### config.mk
export PLATFORM = ihp-sg13g2
export DESIGN_NAME = ps2_lcd_text_buffer_flat
export DESIGN_NICKNAME = d
export VERILOG_FILES = /design/src/rtl/ps2_lcd_pkg.sv /design/src/rtl/ps2_lcd_text_buffer_if.sv /design/src/rtl/lcd_char_fifo.sv /design/src/rtl/ps2_lcd_text_buffer.sv /design/src/flat_wrapper.sv
export SDC_FILE = /design/constraint.sdc
export NUM_CORES = 1
export LEC_CHECK = 0
export BUFFER_PORTS_ARGS = -buffer_cell sg13g2_buf_2
export CAP_MARGIN = 0
export CORE_ASPECT_RATIO = 1.5
export CORE_UTILIZATION = 25
export CTS_CLUSTER_DIAMETER = 80
export DETAILED_ROUTE_END_ITERATION = 16
export GPL_TIMING_DRIVEN = 0
export SKIP_LAST_GASP = 1
export SLEW_MARGIN = 20
export SYNTH_ARGS = -nofsm -noshare
export SYNTH_HDL_FRONTEND = slang
export SYNTH_SLANG_ARGS = --single-unit
### constraint.sdc
create_clock -name CLOCK_50_I -period 2.4 [get_ports CLOCK_50_I]
set_input_delay 0.48 -clock CLOCK_50_I [delete_from_list [all_inputs] [get_ports CLOCK_50_I]]
set_output_delay 0.48 -clock CLOCK_50_I [all_outputs]
set_load 0.01 [all_outputs]
### src/rtl/ps2_lcd_pkg.sv
// Shared definitions for the PS/2-to-LCD text path.
//   state_e        : controller states. The init sequence runs first, then the controller
//                    idles, buffering keys, and flushes them as character writes.
//   init_instr()   : the fixed HD44780 power-up instruction list, indexed 0..INIT_LAST.
//   row_base_addr(): DDRAM start address of each display line.
//   DEFAULT_*_CODE : default scan codes for the editing keys.
package ps2_lcd_pkg;

  typedef enum logic [2:0] {
    S_INIT,
    S_INIT_WAIT,
    S_IDLE,
    S_ROM_WAIT,
    S_ISSUE_CHAR,
    S_FINISH_CHAR,
    S_ISSUE_LINE,
    S_FINISH_LINE
  } state_e;

  // {cmd/data, byte}; bit 8 = 0 selects the instruction register.
  localparam logic [8:0] INIT_FUNCTION_SET = 9'h038;  // 8-bit bus, 2 lines, 5x8 font
  localparam logic [8:0] INIT_DISPLAY_ON   = 9'h00C;  // display on, cursor off
  localparam logic [8:0] INIT_CLEAR        = 9'h001;
  localparam logic [8:0] INIT_ENTRY_MODE   = 9'h006;  // increment, no shift
  localparam logic [8:0] INIT_HOME         = 9'h080;  // DDRAM address 0
  localparam logic [2:0] INIT_LAST         = 3'd4;

  localparam logic [7:0] ROW_BASE [4] = '{8'h00, 8'h40, 8'h14, 8'h54};

  localparam logic [7:0] DEFAULT_BKSP_CODE  = 8'h66;
  localparam logic [7:0] DEFAULT_ENTER_CODE = 8'h5A;

  function automatic logic [8:0] init_instr(input logic [2:0] idx);
    logic [8:0] instr;
    case (idx)
      3'd0:    instr = INIT_FUNCTION_SET;
      3'd1:    instr = INIT_DISPLAY_ON;
      3'd2:    instr = INIT_CLEAR;
      3'd3:    instr = INIT_ENTRY_MODE;
      default: instr = INIT_HOME;
    endcase
    return instr;
  endfunction

  function automatic logic [6:0] row_base_addr(input logic [1:0] row);
    return ROW_BASE[row][6:0];
  endfunction

endpackage

### src/rtl/ps2_lcd_text_buffer_if.sv
// LCD command bus and translation-ROM bus of the text buffer.
//   rom_address     : {1'b0, scan code} presented to the PS2_to_LCD ROM
//   rom_q           : LCD character code, valid one cycle after rom_address
//   LCD_start       : one-cycle start pulse to LCD_controller
//   LCD_instruction : {cmd/data, byte}, held until the next issue
//   LCD_done        : LCD_controller completion
// master = text buffer, slave = ROM + LCD_controller side.
interface ps2_lcd_text_buffer_if;

  logic [8:0] rom_address;
  logic [7:0] rom_q;
  logic       LCD_start;
  logic [8:0] LCD_instruction;
  logic       LCD_done;

  modport master (
    output rom_address,
    output LCD_start,
    output LCD_instruction,
    input  rom_q,
    input  LCD_done
  );

  modport slave (
    input  rom_address,
    input  LCD_start,
    input  LCD_instruction,
    output rom_q,
    output LCD_done
  );

endinterface

### src/rtl/lcd_char_fifo.sv
// DEPTH x 8 register FIFO holding buffered scan codes.
//   push_i / push_data_i : append a code as the newest entry
//   pop_oldest_i         : drop the head (the entry just written to the LCD)
//   pop_newest_i         : drop the most recently pushed entry (backspace)
//   head_data_o          : oldest entry, undefined while empty
//   fill_o               : occupancy 0..DEPTH
// The caller never raises two operations in one cycle; full/empty guards keep
// the pointers consistent even if it did.
module lcd_char_fifo #(
  parameter int unsigned DEPTH = 16
) (
  input  logic                         CLOCK_50_I,
  input  logic                         resetn,
  input  logic                         push_i,
  input  logic [7:0]                   push_data_i,
  input  logic                         pop_oldest_i,
  input  logic                         pop_newest_i,
  output logic [7:0]                   head_data_o,
  output logic [$clog2(DEPTH+1)-1:0]   fill_o
);

  localparam int unsigned PtrW = (DEPTH > 1) ? $clog2(DEPTH) : 1;
  localparam int unsigned CntW = $clog2(DEPTH + 1);

  logic [7:0]      mem_q [DEPTH];
  logic [PtrW-1:0] head_q, tail_q;
  logic [CntW-1:0] count_q;
  logic            do_push, do_pop_oldest, do_pop_newest;

  // Pointers wrap explicitly so DEPTH need not be a power of two.
  function automatic logic [PtrW-1:0] ptr_inc(input logic [PtrW-1:0] p);
    return (p == PtrW'(DEPTH - 1)) ? '0 : p + 1'b1;
  endfunction

  function automatic logic [PtrW-1:0] ptr_dec(input logic [PtrW-1:0] p);
    return (p == '0) ? PtrW'(DEPTH - 1) : p - 1'b1;
  endfunction

  assign do_push       = push_i && (count_q != CntW'(DEPTH));
  assign do_pop_oldest = pop_oldest_i && (count_q != '0);
  assign do_pop_newest = pop_newest_i && (count_q != '0);

  always_ff @(posedge CLOCK_50_I or negedge resetn) begin
    if (!resetn) begin
      head_q  <= '0;
      tail_q  <= '0;
      count_q <= '0;
    end else if (do_push) begin
      tail_q  <= ptr_inc(tail_q);
      count_q <= count_q + 1'b1;
    end else if (do_pop_oldest) begin
      head_q  <= ptr_inc(head_q);
      count_q <= count_q - 1'b1;
    end else if (do_pop_newest) begin
      tail_q  <= ptr_dec(tail_q);
      count_q <= count_q - 1'b1;
    end
  end

  // Storage needs no reset: occupancy alone decides which entries are live.
  always_ff @(posedge CLOCK_50_I) begin
    if (do_push) begin
      mem_q[tail_q] <= push_data_i;
    end
  end

  assign head_data_o = mem_q[head_q];
  assign fill_o      = count_q;

endmodule

### src/rtl/ps2_lcd_text_buffer.sv
// Keyboard-to-LCD text path. Initialises the LCD, buffers PS/2 make codes, and
// flushes them (oldest first, through the 1-cycle PS2_to_LCD ROM) as character
// writes while tracking the cursor over COLS x ROWS with line change and wrap.
//   CLOCK_50_I, resetn : clock, asynchronous active-low reset
//   PS2_code, PS2_code_ready, PS2_make_code : PS2_controller outputs; one event
//                        per rising edge of PS2_code_ready when it is a make code
//   lcd                : ROM address/data and LCD_controller start/instruction/done
//   fill_level         : FIFO occupancy
//   busy               : high whenever the controller is not idle
//   drop_pulse         : one-cycle pulse when a make code is discarded
// Batch mode flushes when the FIFO fills; echo mode after every character.
// BKSP_CODE deletes the newest buffered entry, ENTER_CODE flushes what is buffered.
module ps2_lcd_text_buffer
  import ps2_lcd_pkg::*;
#(
  parameter int unsigned COLS       = 16,
  parameter int unsigned ROWS       = 2,
  parameter int unsigned DEPTH      = 16,
  parameter int unsigned ECHO_MODE  = 0,
  parameter logic [7:0]  BKSP_CODE  = DEFAULT_BKSP_CODE,
  parameter logic [7:0]  ENTER_CODE = DEFAULT_ENTER_CODE
) (
  input  logic                       CLOCK_50_I,
  input  logic                       resetn,
  input  logic [7:0]                 PS2_code,
  input  logic                       PS2_code_ready,
  input  logic                       PS2_make_code,
  ps2_lcd_text_buffer_if.master      lcd,
  output logic [$clog2(DEPTH+1)-1:0] fill_level,
  output logic                       busy,
  output logic                       drop_pulse
);

  localparam int unsigned CntW = $clog2(DEPTH + 1);
  localparam int unsigned ColW = $clog2(COLS);
  localparam int unsigned RowW = (ROWS > 1) ? $clog2(ROWS) : 1;

  state_e          state_q, state_d;
  logic [2:0]      init_idx_q, init_idx_d;
  logic [ColW-1:0] col_q, col_d;
  logic [RowW-1:0] row_q, row_d;
  logic            start_q, start_d;
  logic [8:0]      instr_q, instr_d;
  logic            drop_q, drop_d;
  logic            ready_q;
  logic            key_event;
  logic            push, pop_oldest, pop_newest;
  logic [7:0]      head_data;
  logic [CntW-1:0] fill;

  lcd_char_fifo #(
    .DEPTH (DEPTH)
  ) u_fifo (
    .CLOCK_50_I   (CLOCK_50_I),
    .resetn       (resetn),
    .push_i       (push),
    .push_data_i  (PS2_code),
    .pop_oldest_i (pop_oldest),
    .pop_newest_i (pop_newest),
    .head_data_o  (head_data),
    .fill_o       (fill)
  );

  // PS2_code_ready is a level; only its rising edge carries a new code.
  assign key_event = PS2_code_ready & ~ready_q & PS2_make_code;

  always_comb begin
    state_d    = state_q;
    init_idx_d = init_idx_q;
    col_d      = col_q;
    row_d      = row_q;
    start_d    = 1'b0;
    instr_d    = instr_q;
    drop_d     = 1'b0;
    push       = 1'b0;
    pop_oldest = 1'b0;
    pop_newest = 1'b0;

    unique case (state_q)
      S_INIT: begin
        instr_d = init_instr(init_idx_q);
        start_d = 1'b1;
        state_d = S_INIT_WAIT;
      end

      S_INIT_WAIT: begin
        if (lcd.LCD_done) begin
          if (init_idx_q == INIT_LAST) begin
            init_idx_d = '0;
            col_d      = '0;
            row_d      = '0;
            state_d    = S_IDLE;
          end else begin
            init_idx_d = init_idx_q + 1'b1;
            state_d    = S_INIT;
          end
        end
      end

      S_IDLE: begin
        if (key_event) begin
          if (PS2_code == BKSP_CODE) begin
            pop_newest = (fill != '0);
          end else if (PS2_code == ENTER_CODE) begin
            if (fill != '0) begin
              state_d = S_ROM_WAIT;
            end
          end else if (fill < CntW'(DEPTH)) begin
            push = 1'b1;
            if ((ECHO_MODE != 0) || (fill == CntW'(DEPTH - 1))) begin
              state_d = S_ROM_WAIT;
            end
          end else begin
            // A full FIFO always starts a flush, so this is only a safety net.
            drop_d = 1'b1;
          end
        end
      end

      // The FIFO head already drives rom_address; give rom_q one cycle to follow.
      S_ROM_WAIT: begin
        state_d = S_ISSUE_CHAR;
      end

      S_ISSUE_CHAR: begin
        instr_d = {1'b1, lcd.rom_q};
        start_d = 1'b1;
        state_d = S_FINISH_CHAR;
      end

      S_FINISH_CHAR: begin
        if (lcd.LCD_done) begin
          pop_oldest = 1'b1;
          if (col_q == ColW'(COLS - 1)) begin
            col_d   = '0;
            row_d   = (row_q == RowW'(ROWS - 1)) ? '0 : row_q + 1'b1;
            state_d = S_ISSUE_LINE;
          end else begin
            col_d   = col_q + 1'b1;
            // fill still counts the entry being popped this cycle.
            state_d = (fill > CntW'(1)) ? S_ROM_WAIT : S_IDLE;
          end
        end
      end

      // Wrapping to row 0 simply overwrites the old text.
      S_ISSUE_LINE: begin
        instr_d = {2'b01, row_base_addr(2'(row_q))};
        start_d = 1'b1;
        state_d = S_FINISH_LINE;
      end

      S_FINISH_LINE: begin
        if (lcd.LCD_done) begin
          state_d = (fill != '0) ? S_ROM_WAIT : S_IDLE;
        end
      end
    endcase

    if (key_event && (state_q != S_IDLE)) begin
      drop_d = 1'b1;
    end
  end

  always_ff @(posedge CLOCK_50_I or negedge resetn) begin
    if (!resetn) begin
      state_q    <= S_INIT;
      init_idx_q <= '0;
      col_q      <= '0;
      row_q      <= '0;
      start_q    <= 1'b0;
      instr_q    <= '0;
      drop_q     <= 1'b0;
      ready_q    <= 1'b0;
    end else begin
      state_q    <= state_d;
      init_idx_q <= init_idx_d;
      col_q      <= col_d;
      row_q      <= row_d;
      start_q    <= start_d;
      instr_q    <= instr_d;
      drop_q     <= drop_d;
      ready_q    <= PS2_code_ready;
    end
  end

  assign lcd.rom_address     = {1'b0, head_data};
  assign lcd.LCD_start       = start_q;
  assign lcd.LCD_instruction = instr_q;
  assign fill_level          = fill;
  assign busy                = (state_q != S_IDLE);
  assign drop_pulse          = drop_q;

endmodule

### src/flat_wrapper.sv
// flat-port wrapper written by rule: the top's interface ports become plain ports
module ps2_lcd_text_buffer_flat import ps2_lcd_pkg::*;
#(
  parameter int unsigned COLS       = 16,
  parameter int unsigned ROWS       = 2,
  parameter int unsigned DEPTH      = 16,
  parameter int unsigned ECHO_MODE  = 0,
  parameter logic [7:0]  BKSP_CODE  = DEFAULT_BKSP_CODE,
  parameter logic [7:0]  ENTER_CODE = DEFAULT_ENTER_CODE
)
  (CLOCK_50_I, resetn, PS2_code, PS2_code_ready, PS2_make_code, fill_level, busy, drop_pulse, lcd_rom_address, lcd_LCD_start, lcd_LCD_instruction, lcd_rom_q, lcd_LCD_done);
  ps2_lcd_text_buffer_if lcd_i ();
  input  logic CLOCK_50_I;
  input  logic resetn;
  input  logic [7:0] PS2_code;
  input  logic PS2_code_ready;
  input  logic PS2_make_code;
  output logic [$clog2(DEPTH+1)-1:0] fill_level;
  output logic busy;
  output logic drop_pulse;
  output wire logic [$bits(lcd_i.rom_address)-1:0] lcd_rom_address;
  output wire logic [$bits(lcd_i.LCD_start)-1:0] lcd_LCD_start;
  output wire logic [$bits(lcd_i.LCD_instruction)-1:0] lcd_LCD_instruction;
  input wire logic [$bits(lcd_i.rom_q)-1:0] lcd_rom_q;
  input wire logic [$bits(lcd_i.LCD_done)-1:0] lcd_LCD_done;
  assign lcd_rom_address = lcd_i.rom_address;
  assign lcd_LCD_start = lcd_i.LCD_start;
  assign lcd_LCD_instruction = lcd_i.LCD_instruction;
  assign lcd_i.rom_q = lcd_rom_q;
  assign lcd_i.LCD_done = lcd_LCD_done;
  ps2_lcd_text_buffer #(.COLS(COLS), .ROWS(ROWS), .DEPTH(DEPTH), .ECHO_MODE(ECHO_MODE), .BKSP_CODE(BKSP_CODE), .ENTER_CODE(ENTER_CODE)) u_core (.CLOCK_50_I(CLOCK_50_I), .resetn(resetn), .PS2_code(PS2_code), .PS2_code_ready(PS2_code_ready), .PS2_make_code(PS2_make_code), .lcd(lcd_i), .fill_level(fill_level), .busy(busy), .drop_pulse(drop_pulse));
endmodule
# Yosys cells after proc, flatten, opt, wreduce, memory -nomap -nowiden
# Memories as Yosys holds them, arrays and structs flattened.
# Index checks and enable logic that the tools add are counted.
# word_totals
regBits	36
mem_bits_rw	128
inputBits	21
output_inout_bits	26
elab_cells	136
mem_count	1
# op_classes
addsub	8
n_lt_le_gt_ge	3
n_eq_ne	30
muxes	59
bitwise	5
reduce_logical	19
# mem_list
name	depth	word_bits	rd	rd_ports_with_merged_regs	wr	line_no	text
u_core.u_fifo.mem_q	16	8	1	0	1	lcd_char_fifo.sv:25	logic [7:0] mem_q [DEPTH];
# op_table
cell	n
$mux 4	10
$mux 3	11
$pmux 8 s4	1
$pmux 9 s3	1
$mux 1	26
$pmux 3 s8	1
$bmux 8 s2	1
$eq 8x7->1 const B	2
$eq 3x3->1 const B	5
$mux 5	3
$mux 7	2
$add 4x1->4 const B	3
$eq 3x2->1 const B	4
$eq 4x4->1 const B	3
$ne 2x2->1 const B	5
$pmux 4 s2	1
$reduce_and 8->1	1
$eq 3x1->1 const B	2
$logic_not 3->1	2
$ne 2x1->1 const B	3
$ne 3x1->1 const B	2
$ne 3x2->1 const B	2
$reduce_and 2->1	3
$reduce_bool 3->1	2
22 further kinds	28

# Depth between registers and ports, before layout
# Gate-level depths: netlist of the first run.
# depth
ltp_word	9
depth_mapped	9
depth_no_buf	6

# Modules after synthesis
# A second synthesis of the first run with hierarchy kept.
# unflattened
hier_cells	630
area_unflattened_um2	14777.8
# modules_own_cells
mod	instances	cells_each	area_per_inst_um2	seq_area_each_um2
lcd_char_fifo	1	474	12415.8	6907.4
ps2_lcd_text_buffer	1	156	2362.0	1126.7

# Least setup slack after synthesis of the first run
# OpenSTA, ideal clock, no wires.
# synth_path
path_type	reg2out
start	reg u_core.u_fifo.head_q[0]
end	out lcd_rom_address[6]
arrival_time_ns	1.067
t_required_ns	1.920
path_slack_ns	0.853
stages_incl_launch_ff	7
path_buffers	2
cell_sequence	dfrbpq_1 -> buf_2 -> buf_2 -> mux4_1 -> mux2_1 -> nand2_1 -> o21ai_1
# synth_between
elab_chain_len	1
# synth_rtl
element	line_no	text
start: declaration	lcd_char_fifo.sv:26	logic [PtrW-1:0] head_q, tail_q;
start signal: assignment	lcd_char_fifo.sv:52	head_q <= ptr_inc(head_q);
$mem_v2 16x8	-	
end: declaration	flat_wrapper.sv:21	output wire logic [$bits(lcd_i.rom_address)-1:0] lcd_rom_address;
# Every way passes these cells.

# Final worst setup path of the first run
# layout_path
start	reg u_core.u_fifo.head_q[2]
end	out lcd_rom_address[0]
# Same word-level chain as after synthesis.

==> results.md, run 1 <==
* Result of the run: complete, but fails checks
* Violated checks: max-fanout violations
* Maximum level of the CTS H-tree at 5
* Path type of the worst setup path: flop to output port
* Setup Buffers After CTS at 0
* Cell count after synthesis at 603
* Setup slack at placement at -59.87 ps
* Top cell type's share of synthesized area at 0.5444
* Top cell type by total area after synthesis: sg13g2_dfrbpq_1
* Setup crit end kind: output port
* Hold-fix buffers at CTS at 0
* Unrepaired setup endpoints after global routing: no
* Remaining design rule violation count at 0
* Final nets at 878
* Core area at 58310 um2
* Final hold viol count at 0
* Fin area at 18570 um2
* Clock sinks at 164
* Signed area change from the synthesized netlist to the final layout at 25.82%
* CTS max path bufs at 3
* Final routed wire length divided by cell count at 33.01 um
* Via total after detailed routing at 5156
* Setup TNS Final at 0 ps
* DP Wirelength at 20610 um
* Final clock skew at 35.95 ps
* Placer congestion estimate at 0.5101
* Vias per Instance at 6.002
* Syn Std Cell Area at 14760 um2
* Number of global-route vias before repair at 5524
* Maximum number of pins on one net before global-route repair at 17
* Pin slew with the least headroom to its limit at 502.0 ps
* Hold_sp: PS2_code_ready
* Cell depth of the worst flop-to-flop path at 9
* Critical path data required time at 1920 ps
* Number of cells on the worst hold path at 1
* Ordered cell list for the critical path: buf_1, buf_1, buf_1, mux2_1, nand2_1, o21ai_1, buf_2
* Number of pins exceeding their max-slew limit in the final report at 0
* Most common cell in the synthesized netlist: sg13g2_dfrbpq_1
* PortBufs at 37
* Initial antenna violation count at 0
* Post-synthesis sequential area ratio at 0.5444
* Predominant post-synthesis flop cell: sg13g2_dfrbpq_1
* Final period demand of the worst path at 2247 ps
* Number of DRC violations after detailed-routing iteration 0 at 205
* All-Layer GR Usage at 0.04926
* Top cells by instance count after synthesis: sg13g2_dfrbpq_1 (164), sg13g2_mux2_1 (129), sg13g2_mux4_1 (37)
* Post-CTS clock slew at the launch and capture registers of the worst setup and hold paths at 20 ps
* Relative slew margins at 0.7998
* Achievable clock frequency at 445.0 MHz
* Boundary pin count at 47
* Critical path's most frequent cell: sg13g2_buf_1
* Global-route wire length before repair at 42360 um
* Number of buffers inserted during clock tree synthesis at 49
* Final wirelength at 28360 um
* Number of tapcells at 0
* Family with the most delay on the worst path: buffers and inverters
* Root buffer cell: sg13g2_buf_16
* Flop2flop setup slack at 660 ps
* Number of distinct standard cells referenced by the synthesized netlist at 36
* Pleak at 2622 nW
* Final core utilization at 0.3185
* FP Rows at 78
* Share of cells above drive strength 1 at 0.1758
* Buffering stage count on the worst path with inverters included at 4
* Clock latency of the later-clocked register in the worst-skew pair at 310 ps
* Count of placed standard cells in the final layout, fillers left out at 859
* Slowest CP cell: sg13g2_buf_1
* Router iterations before antenna repair at 4
* Max IR drop VDD at 16110 uV
* Setup-failing EPs final at 0
* Final setup margin at 152.6 ps
* Initial Utilization at 0.2531
* Floorplan die height at 332.6 um
* Cell area power density at 534.9 nW/um2
* Hold EP: u_core.ready_q$_DFF_PN0_
* Total instance count after detailed placement at 806
* Clock tree from TritonCTS: built
* Number of synthesis warnings at 1
* Arrival time of data at the critical path endpoint at 1770 ps
* Type of origin of the critical path: flop
* Number of violations of the max-capacitance limit at 0
* Post-detailed-route count of antenna-violating nets at 0
* Number of antenna cells inserted at 0
* Launch instance of the worst register-to-register path: u_core.state_q[1]$_DFFE_PN0P_
* Die width at 233.4 um
* Final Cycle Share at 0.9364
* Die Footprint at 77620 um2
* Biggest area contributors in the synthesized netlist: sg13g2_dfrbpq_1 (54%), sg13g2_mux2_1 (16%), sg13g2_mux4_1 (9.6%)
* Flop and latch count out of synthesis at 164
* Worst hold path type: primary input to flop
* Congestion Overflow GR at 0
* Average cell area after synthesis at 24.47 um2
* Terminus of the critical flop-to-flop path: u_core.u_fifo.mem_q[3][4]$_DFFE_PP_
* Area of placed instances at 16300 um2
* Max stage delay on crit path at 420 ps
* Maximum fanout encountered on the critical timing path at 8
* Pins over their fanout limit at 1
-- registers in the layout, indices dropped and copies added (netlist names) --
| signal | flops |
|---|---|
| u_core.u_fifo.mem_q | 128 |
| u_core.lcd.LCD_instruction | 9 |
| u_core.u_fifo.fill_o | 5 |
| u_core.col_q | 4 |
| u_core.u_fifo.head_q | 4 |
| u_core.u_fifo.tail_q | 4 |
| u_core.init_idx_q | 3 |
| u_core.state_q | 3 |
| u_core.drop_pulse | 1 |
| u_core.lcd.LCD_start | 1 |
| u_core.ready_q | 1 |
| u_core.row_q | 1 |
-- placed cells by master, fill, tap and decap left out, drive strengths merged --
master	n
nand2	29
xnor2	10
nor4	3
mux2	129
nor2	33
dfrbpq	164
a22oi	10
mux4	37
or3	3
xor2	3
nor3	7
and2	6
o21ai	34
a21oi	17
or4	1
tiehi	128
and4	2
buf	180
nor2b	9
or2	3
nand2b	9
nand3b	3
nand4	4
inv	19
nand3	7
dlygate4sd2	6
a221oi	2
tielo	1
-- worst max path at each step --
stage                         end                                 from  slack (ps)  cells after the start
2_1_floorplan  lcd_rom_address[6]  u_core.u_fifo.head_q[0]$_DFFE_PN0P_         850                      6
3_3_place_gp   lcd_rom_address[0]  u_core.u_fifo.head_q[0]$_DFFE_PN0P_         500                      7
3_5_place_dp   lcd_rom_address[0]  u_core.u_fifo.head_q[0]$_DFFE_PN0P_         -60                      9
4_1_cts        lcd_rom_address[6]  u_core.u_fifo.head_q[0]$_DFFE_PN0P_         0.9                      9
5_1_grt        lcd_rom_address[6]  u_core.u_fifo.head_q[0]$_DFFE_PN0P_          10                      9
6_report       lcd_rom_address[0]  u_core.u_fifo.head_q[2]$_DFFE_PN0P_         150                      7
-- per-stage QoR --
stage	hold slack [ps]	total power, mW
6_report	270.6	9.932
5_1_grt	147.3	10.23
4_1_cts	257.3	9.952
3_5_place_dp	281.9	5.898
3_3_place_gp	271.5	5.824
2_1_floorplan	262.5	5.443
-- logic make-up (layout without fill, tap and decap cells) --
kind of cell              count (synthesis)  in the layout  share of synthesized area
and+or+nand+nor                         119            119                    0.07672
xor gates and xnor gates                 13             13                    0.01279
AOI/OAI and AO/OA                        63             63                    0.04067
buffers and inverters                    76            205                    0.07032
muxes                                   166            166                     0.2541
DFF                                     164            164                     0.5444
other                                     2            129                  0.0009836
-- report_power, final --
part / internal (mW) / switching [mW]
Combinational: 0.994 / 0.792
Clock: 2.96 / 1.09
Sequential: 4.01 / 0.0779
-- routing by layer --
layer   track usage  routed length, um  up-vias
Metal1            -                  -     2701
Metal2       0.1270              16160     2396
Metal3      0.07505              11830       59
Metal4            0                364        0
Metal5            0                  0        -
-- layout make-up --
cell class | count | area (um2)
Tie cell | 129 | 936.2
Inverter | 15 | 83.46
Clock buffer | 49 | 2223
Timing Repair Buffer | 76 | 644.1
Fill cell | 3688 | 39740
Multi-Input combinational cell | 361 | 5672
Buffer | 61 | 954.4
Sequential cell | 164 | 8034
Clock inverter | 4 | 21.77
-- repair_timing --
item                                   in CTS  in global routing
pin swaps                                   0                  0
setup endpoints to repair                   8                  7
gates resized for setup                     4                  4
endpoints found under the hold margin       0                  0
No activity file was read; power rests on OpenSTA's default activity.
==> inputs of run 2 (changes only) <==
- ABC_AREA: default -> 1
==> run 2 against run 1 <==
Compared with the run above:
- the flow still finishes with violations (max-fanout violations)
- first-iteration DRC count increased to 2.8 times the previous value
- critical endpoint is now lcd_rom_address[4]
- clock power about the same
- worst hold slack improved by 15 ps
- cell count increased by 39%
==> results.md, run 2 <==
* Floorplan die height at 333.2 um (+0.19%)
* Setup slack at placement at -88.81 ps (-28.93 ps)
* Syn Std Cell Area at 14820 um2 (+0.43%)
* Internal Power at 7.755 mW (-2.7%)
* Most frequent cells in the layout: sg13g2_nand2_1 (192), sg13g2_dfrbpq_1 (163), sg13g2_o21ai_1 (159)
* Flop and latch count out of synthesis at 164 (unchanged)
* Total area of multi-input combinational cells at 5478 um2 (-3.4%)
* Achievable clock frequency at 443.7 MHz (-0.29%)
* Number of global-route vias before repair at 7020 (+27%)
* Core area at 58450 um2 (+0.24%)
* Path type of the worst setup path: flop to output port
* Slowest CP cell: sg13g2_buf_1
* Clock tree from TritonCTS: built
* Top cell type by total area after synthesis: sg13g2_dfrbpq_1
* Final hold viol count at 0 (unchanged)
* Top cells by instance count after synthesis: sg13g2_nand2_1 (193), sg13g2_dfrbpq_1 (164), sg13g2_o21ai_1 (159)
* Boundary pin count at 47 (unchanged)
* Family with the most delay on the worst path: buffers and inverters
* Number of DRC violations after detailed-routing iteration 0 at 571 (+180%)
* Routed wire length on Metal4 at 3368 um (+830%)
* Final period demand of the worst path at 2254 ps (+6.466 ps)
* Number of violations of the max-capacitance limit at 0 (unchanged)
* Share of cells above drive strength 1 at 0.1361 (-0.03973)
* Signed area change from the synthesized netlist to the final layout at 27.35%
* Maximum fanout encountered on the critical timing path at 8 (unchanged)
* Cell depth of the worst flop-to-flop path at 14 (+5)
* Root buffer cell: sg13g2_buf_16
* Biggest area contributors in the synthesized netlist: sg13g2_dfrbpq_1 (54%), sg13g2_o21ai_1 (9.7%), sg13g2_nand2_1 (9.5%)
* All-Layer GR Usage at 0.05989 (+0.01063)
* Ordered cell list for the critical path: buf_1, inv_1, buf_1, buf_1, a221oi_1, o21ai_1, nand3_1, nand2_1, buf_2
* Die width at 233.8 um (+0.18%)
* Placer congestion estimate at 0.4355 (-15%)
* Maximum level of the CTS H-tree at 5 (unchanged)
* Critical path's most frequent cell: sg13g2_buf_1
* Final routed wire length divided by cell count at 29.58 um (-10%)
* Type of origin of the critical path: flop
* Hold-fix buffers at CTS at 0 (unchanged)
* Number of pins exceeding their max-slew limit in the final report at 0 (unchanged)
* FP Rows at 78 (unchanged)
* Predominant post-synthesis flop cell: sg13g2_dfrbpq_1
* Number of tapcells at 0 (unchanged)
* Number of antenna cells inserted at 0 (unchanged)
* Router iterations before antenna repair at 7 (+3)
* Critical path data required time at 1920 ps (about the same)
* Remaining design rule violation count at 0 (unchanged)
* Global-route wire length before repair at 52260 um (+23%)
* Cell area power density at 543.6 nW/um2 (+1.6%)
* Fillcell total at 3810 (+3.3%)
* Number of synthesis warnings at 1 (unchanged)
* Switch share at 0.2439 (+0.04623)
* Area of placed instances at 16560 um2 (+1.6%)
* Final nets at 1217 (+39%)
* Pleak at 2590 nW (-1.2%)
* Clock sinks at 164 (unchanged)
* Violated checks: max-fanout violations
* Number of distinct standard cells referenced by the synthesized netlist at 30 (-17%)
* Most common library cell in the layout ignoring fill and taps: sg13g2_nand2_1
* Cell count after synthesis at 918 (+52%)
* Post-detailed-route count of antenna-violating nets at 0 (unchanged)
* Number of cells on the worst hold path at 2 (+1)
* PortBufs at 45 (+22%)
* Final Cycle Share at 0.9391 (+0.002694)
* Relative contribution of sequential cells to total power at 0.417 (+0.005)
* Post-synthesis sequential area ratio at 0.5421 (-0.002324)
* Setup crit end kind: output port
* Via total after detailed routing at 7349 (+43%)
* Clock latency of the later-clocked register in the worst-skew pair at 290 ps (-20 ps)
* Vias per Instance at 6.134 (+2.2%)
* Final wirelength at 35430 um (+25%)
* Net Switching at 2.502 mW (+27%)
* Buffering stage count on the worst path with inverters included at 5 (+1)
* Fin area at 18880 um2 (+1.7%)
* Maximum number of pins on one net before global-route repair at 17 (unchanged)
* CTS max path bufs at 3 (unchanged)
* Metal2 routed wirelength after detailed routing at 19290 um (+19%)
* Crit path depth at 9 (+2)
* Share of power burned in the clock network at 0.395 (-0.013)
* Final setup margin at 146.2 ps (-6.466 ps)
* Average cell area after synthesis at 16.15 um2 (-34%)
* Pin slew with the least headroom to its limit at 371.3 ps (-130.7 ps)
* Comb pwr share at 0.188 (+0.008)
* Final clock skew at 7.660 ps (-28.29 ps)
* Congestion Overflow GR at 0 (unchanged)
* Top cell type's share of synthesized area at 0.5421 (-0.002324)
* Die Footprint at 77910 um2 (+0.38%)
* Tightest hold margin at 285.4 ps (+14.81 ps)
* Initial antenna violation count at 0 (unchanged)
* Number of flip-flops in the largest register at 128 (unchanged)
* Biggest register: u_core.u_fifo.mem_q
* DP Wirelength at 27390 um (+33%)
* Highest signal layer in the routed design: Metal5
* Amount of wire on Metal3 after detailed routing at 12720 um (+7.5%)
* Arrival time of data at the critical path endpoint at 1770 ps (about the same)
* Most common cell in the synthesized netlist: sg13g2_nand2_1
* Setup-failing EPs final at 0 (unchanged)
* Max IR drop VDD at 13000 uV (-19%)
* Unrepaired setup endpoints after global routing: no
* Post-CTS clock slew at the launch and capture registers of the worst setup and hold paths at 20 ps (about the same)
* Sequential cell area at 8036 um2 (about the same)
* Pins over their fanout limit at 1 (unchanged)
* Initial Utilization at 0.2536 (+0.0004736)
* Worst hold path type: flop to flop
* Number of buffers inserted during clock tree synthesis at 49 (unchanged)
* Relative slew margins at 0.8519 (+0.05213)
* Max stage delay on crit path at 230 ps (-190 ps)
* Result of the run: complete, but fails checks
## run 2: cell types whose count changed after synthesis, sizes merged, moves of 12 or more
cell and change:
nor2 +25, nand2 +170, a221oi +13, mux4 -37, nand3 +61, a21oi +15, mux2 -128, buf +12
o21ai +125, nand2b +32, inv +42
## run 2: power by group through the flow
stage	logic (mW)	clock network [mW]	registers, mW
final	1.93	4.05	4.28
after global placement	1.72	0	4.29
after global routing	2.13	4.19	4.30
after floorplan	1.04	0	4.27
after CTS	1.91	4.06	4.27
after detailed placement	1.84	0	4.30
## run 2: final cells by class
type                       instances  area share
buffer                            66     0.05162
sequential                       164      0.4257
tie                              129     0.04960
clock inverter                     4    0.001154
multi-input combinational        628      0.2902
timing repair buffer             101     0.04624
inverter                          57     0.01769
clock buffer                      49      0.1178
## run 2: per-stage QoR
step	std cells	power, mW	util	TNS, ps
2_1_floorplan	1045	5.310	-	0
3_3_place_gp	1090	6.005	0.2763	0
3_5_place_dp	1146	6.142	0.2833	-124.0
4_1_cts	1199	10.25	0.3225	-39.65
5_1_grt	1198	10.62	0.3229	0
6_report	1198	10.26	0.3229	0
## run 2: per-layer routing
layer	GRT usage	vias up
Metal5	0	-
Metal1	-	3610
Metal3	0.07692	335
Metal4	0.01142	7
Metal2	0.1609	3397
## run 2: final timing paths
path	to	from	slack (ps)
setup / recovery	lcd_rom_address[4]	u_core.u_fifo.head_q[2]$_DFFE_PN0P_	150
hold / removal	u_core.col_q[3]$_DFFE_PN0P_	u_core.col_q[3]$_DFFE_PN0P_	290
setup reg to reg	u_core.u_fifo.mem_q[0][4]$_DFFE_PP_	u_core.state_q[0]$_DFFE_PN0P_	360
hold reg to reg	u_core.col_q[3]$_DFFE_PN0P_	u_core.col_q[3]$_DFFE_PN0P_	290
max in group asynchronous	u_core.col_q[3]$_DFFE_PN0P_	resetn	1480
min in group asynchronous	u_core.state_q[2]$_DFFE_PN0P_	resetn	600
## run 2: cell families (layout without fill, tap and decap cells)
kind of cell,Yosys count,in the layout,share of synthesized area
XOR/XNOR,10,10,0.009794
other,2,129,0.0009794
AO/OA/AOI/OAI,224,224,0.1450
flip-flops,164,164,0.5421
buffers and inverters,124,277,0.08790
AND/OR/NAND/NOR,393,393,0.2130
multiplexers,1,1,0.001224
## run 2: timing repair
item	CTS	global route
resized for setup	16	8
endpoints found under the setup margin	7	6
setup buffers	0	0
pin swaps	3	4
## run 2: worst reg2reg max path: cells and delay by family (launching register included)
family / cells / stage delay, ps
flops: 1 / 180
simple gates: 6 / 740
buf+inv: 7 / 860
compound gates: 1 / 130
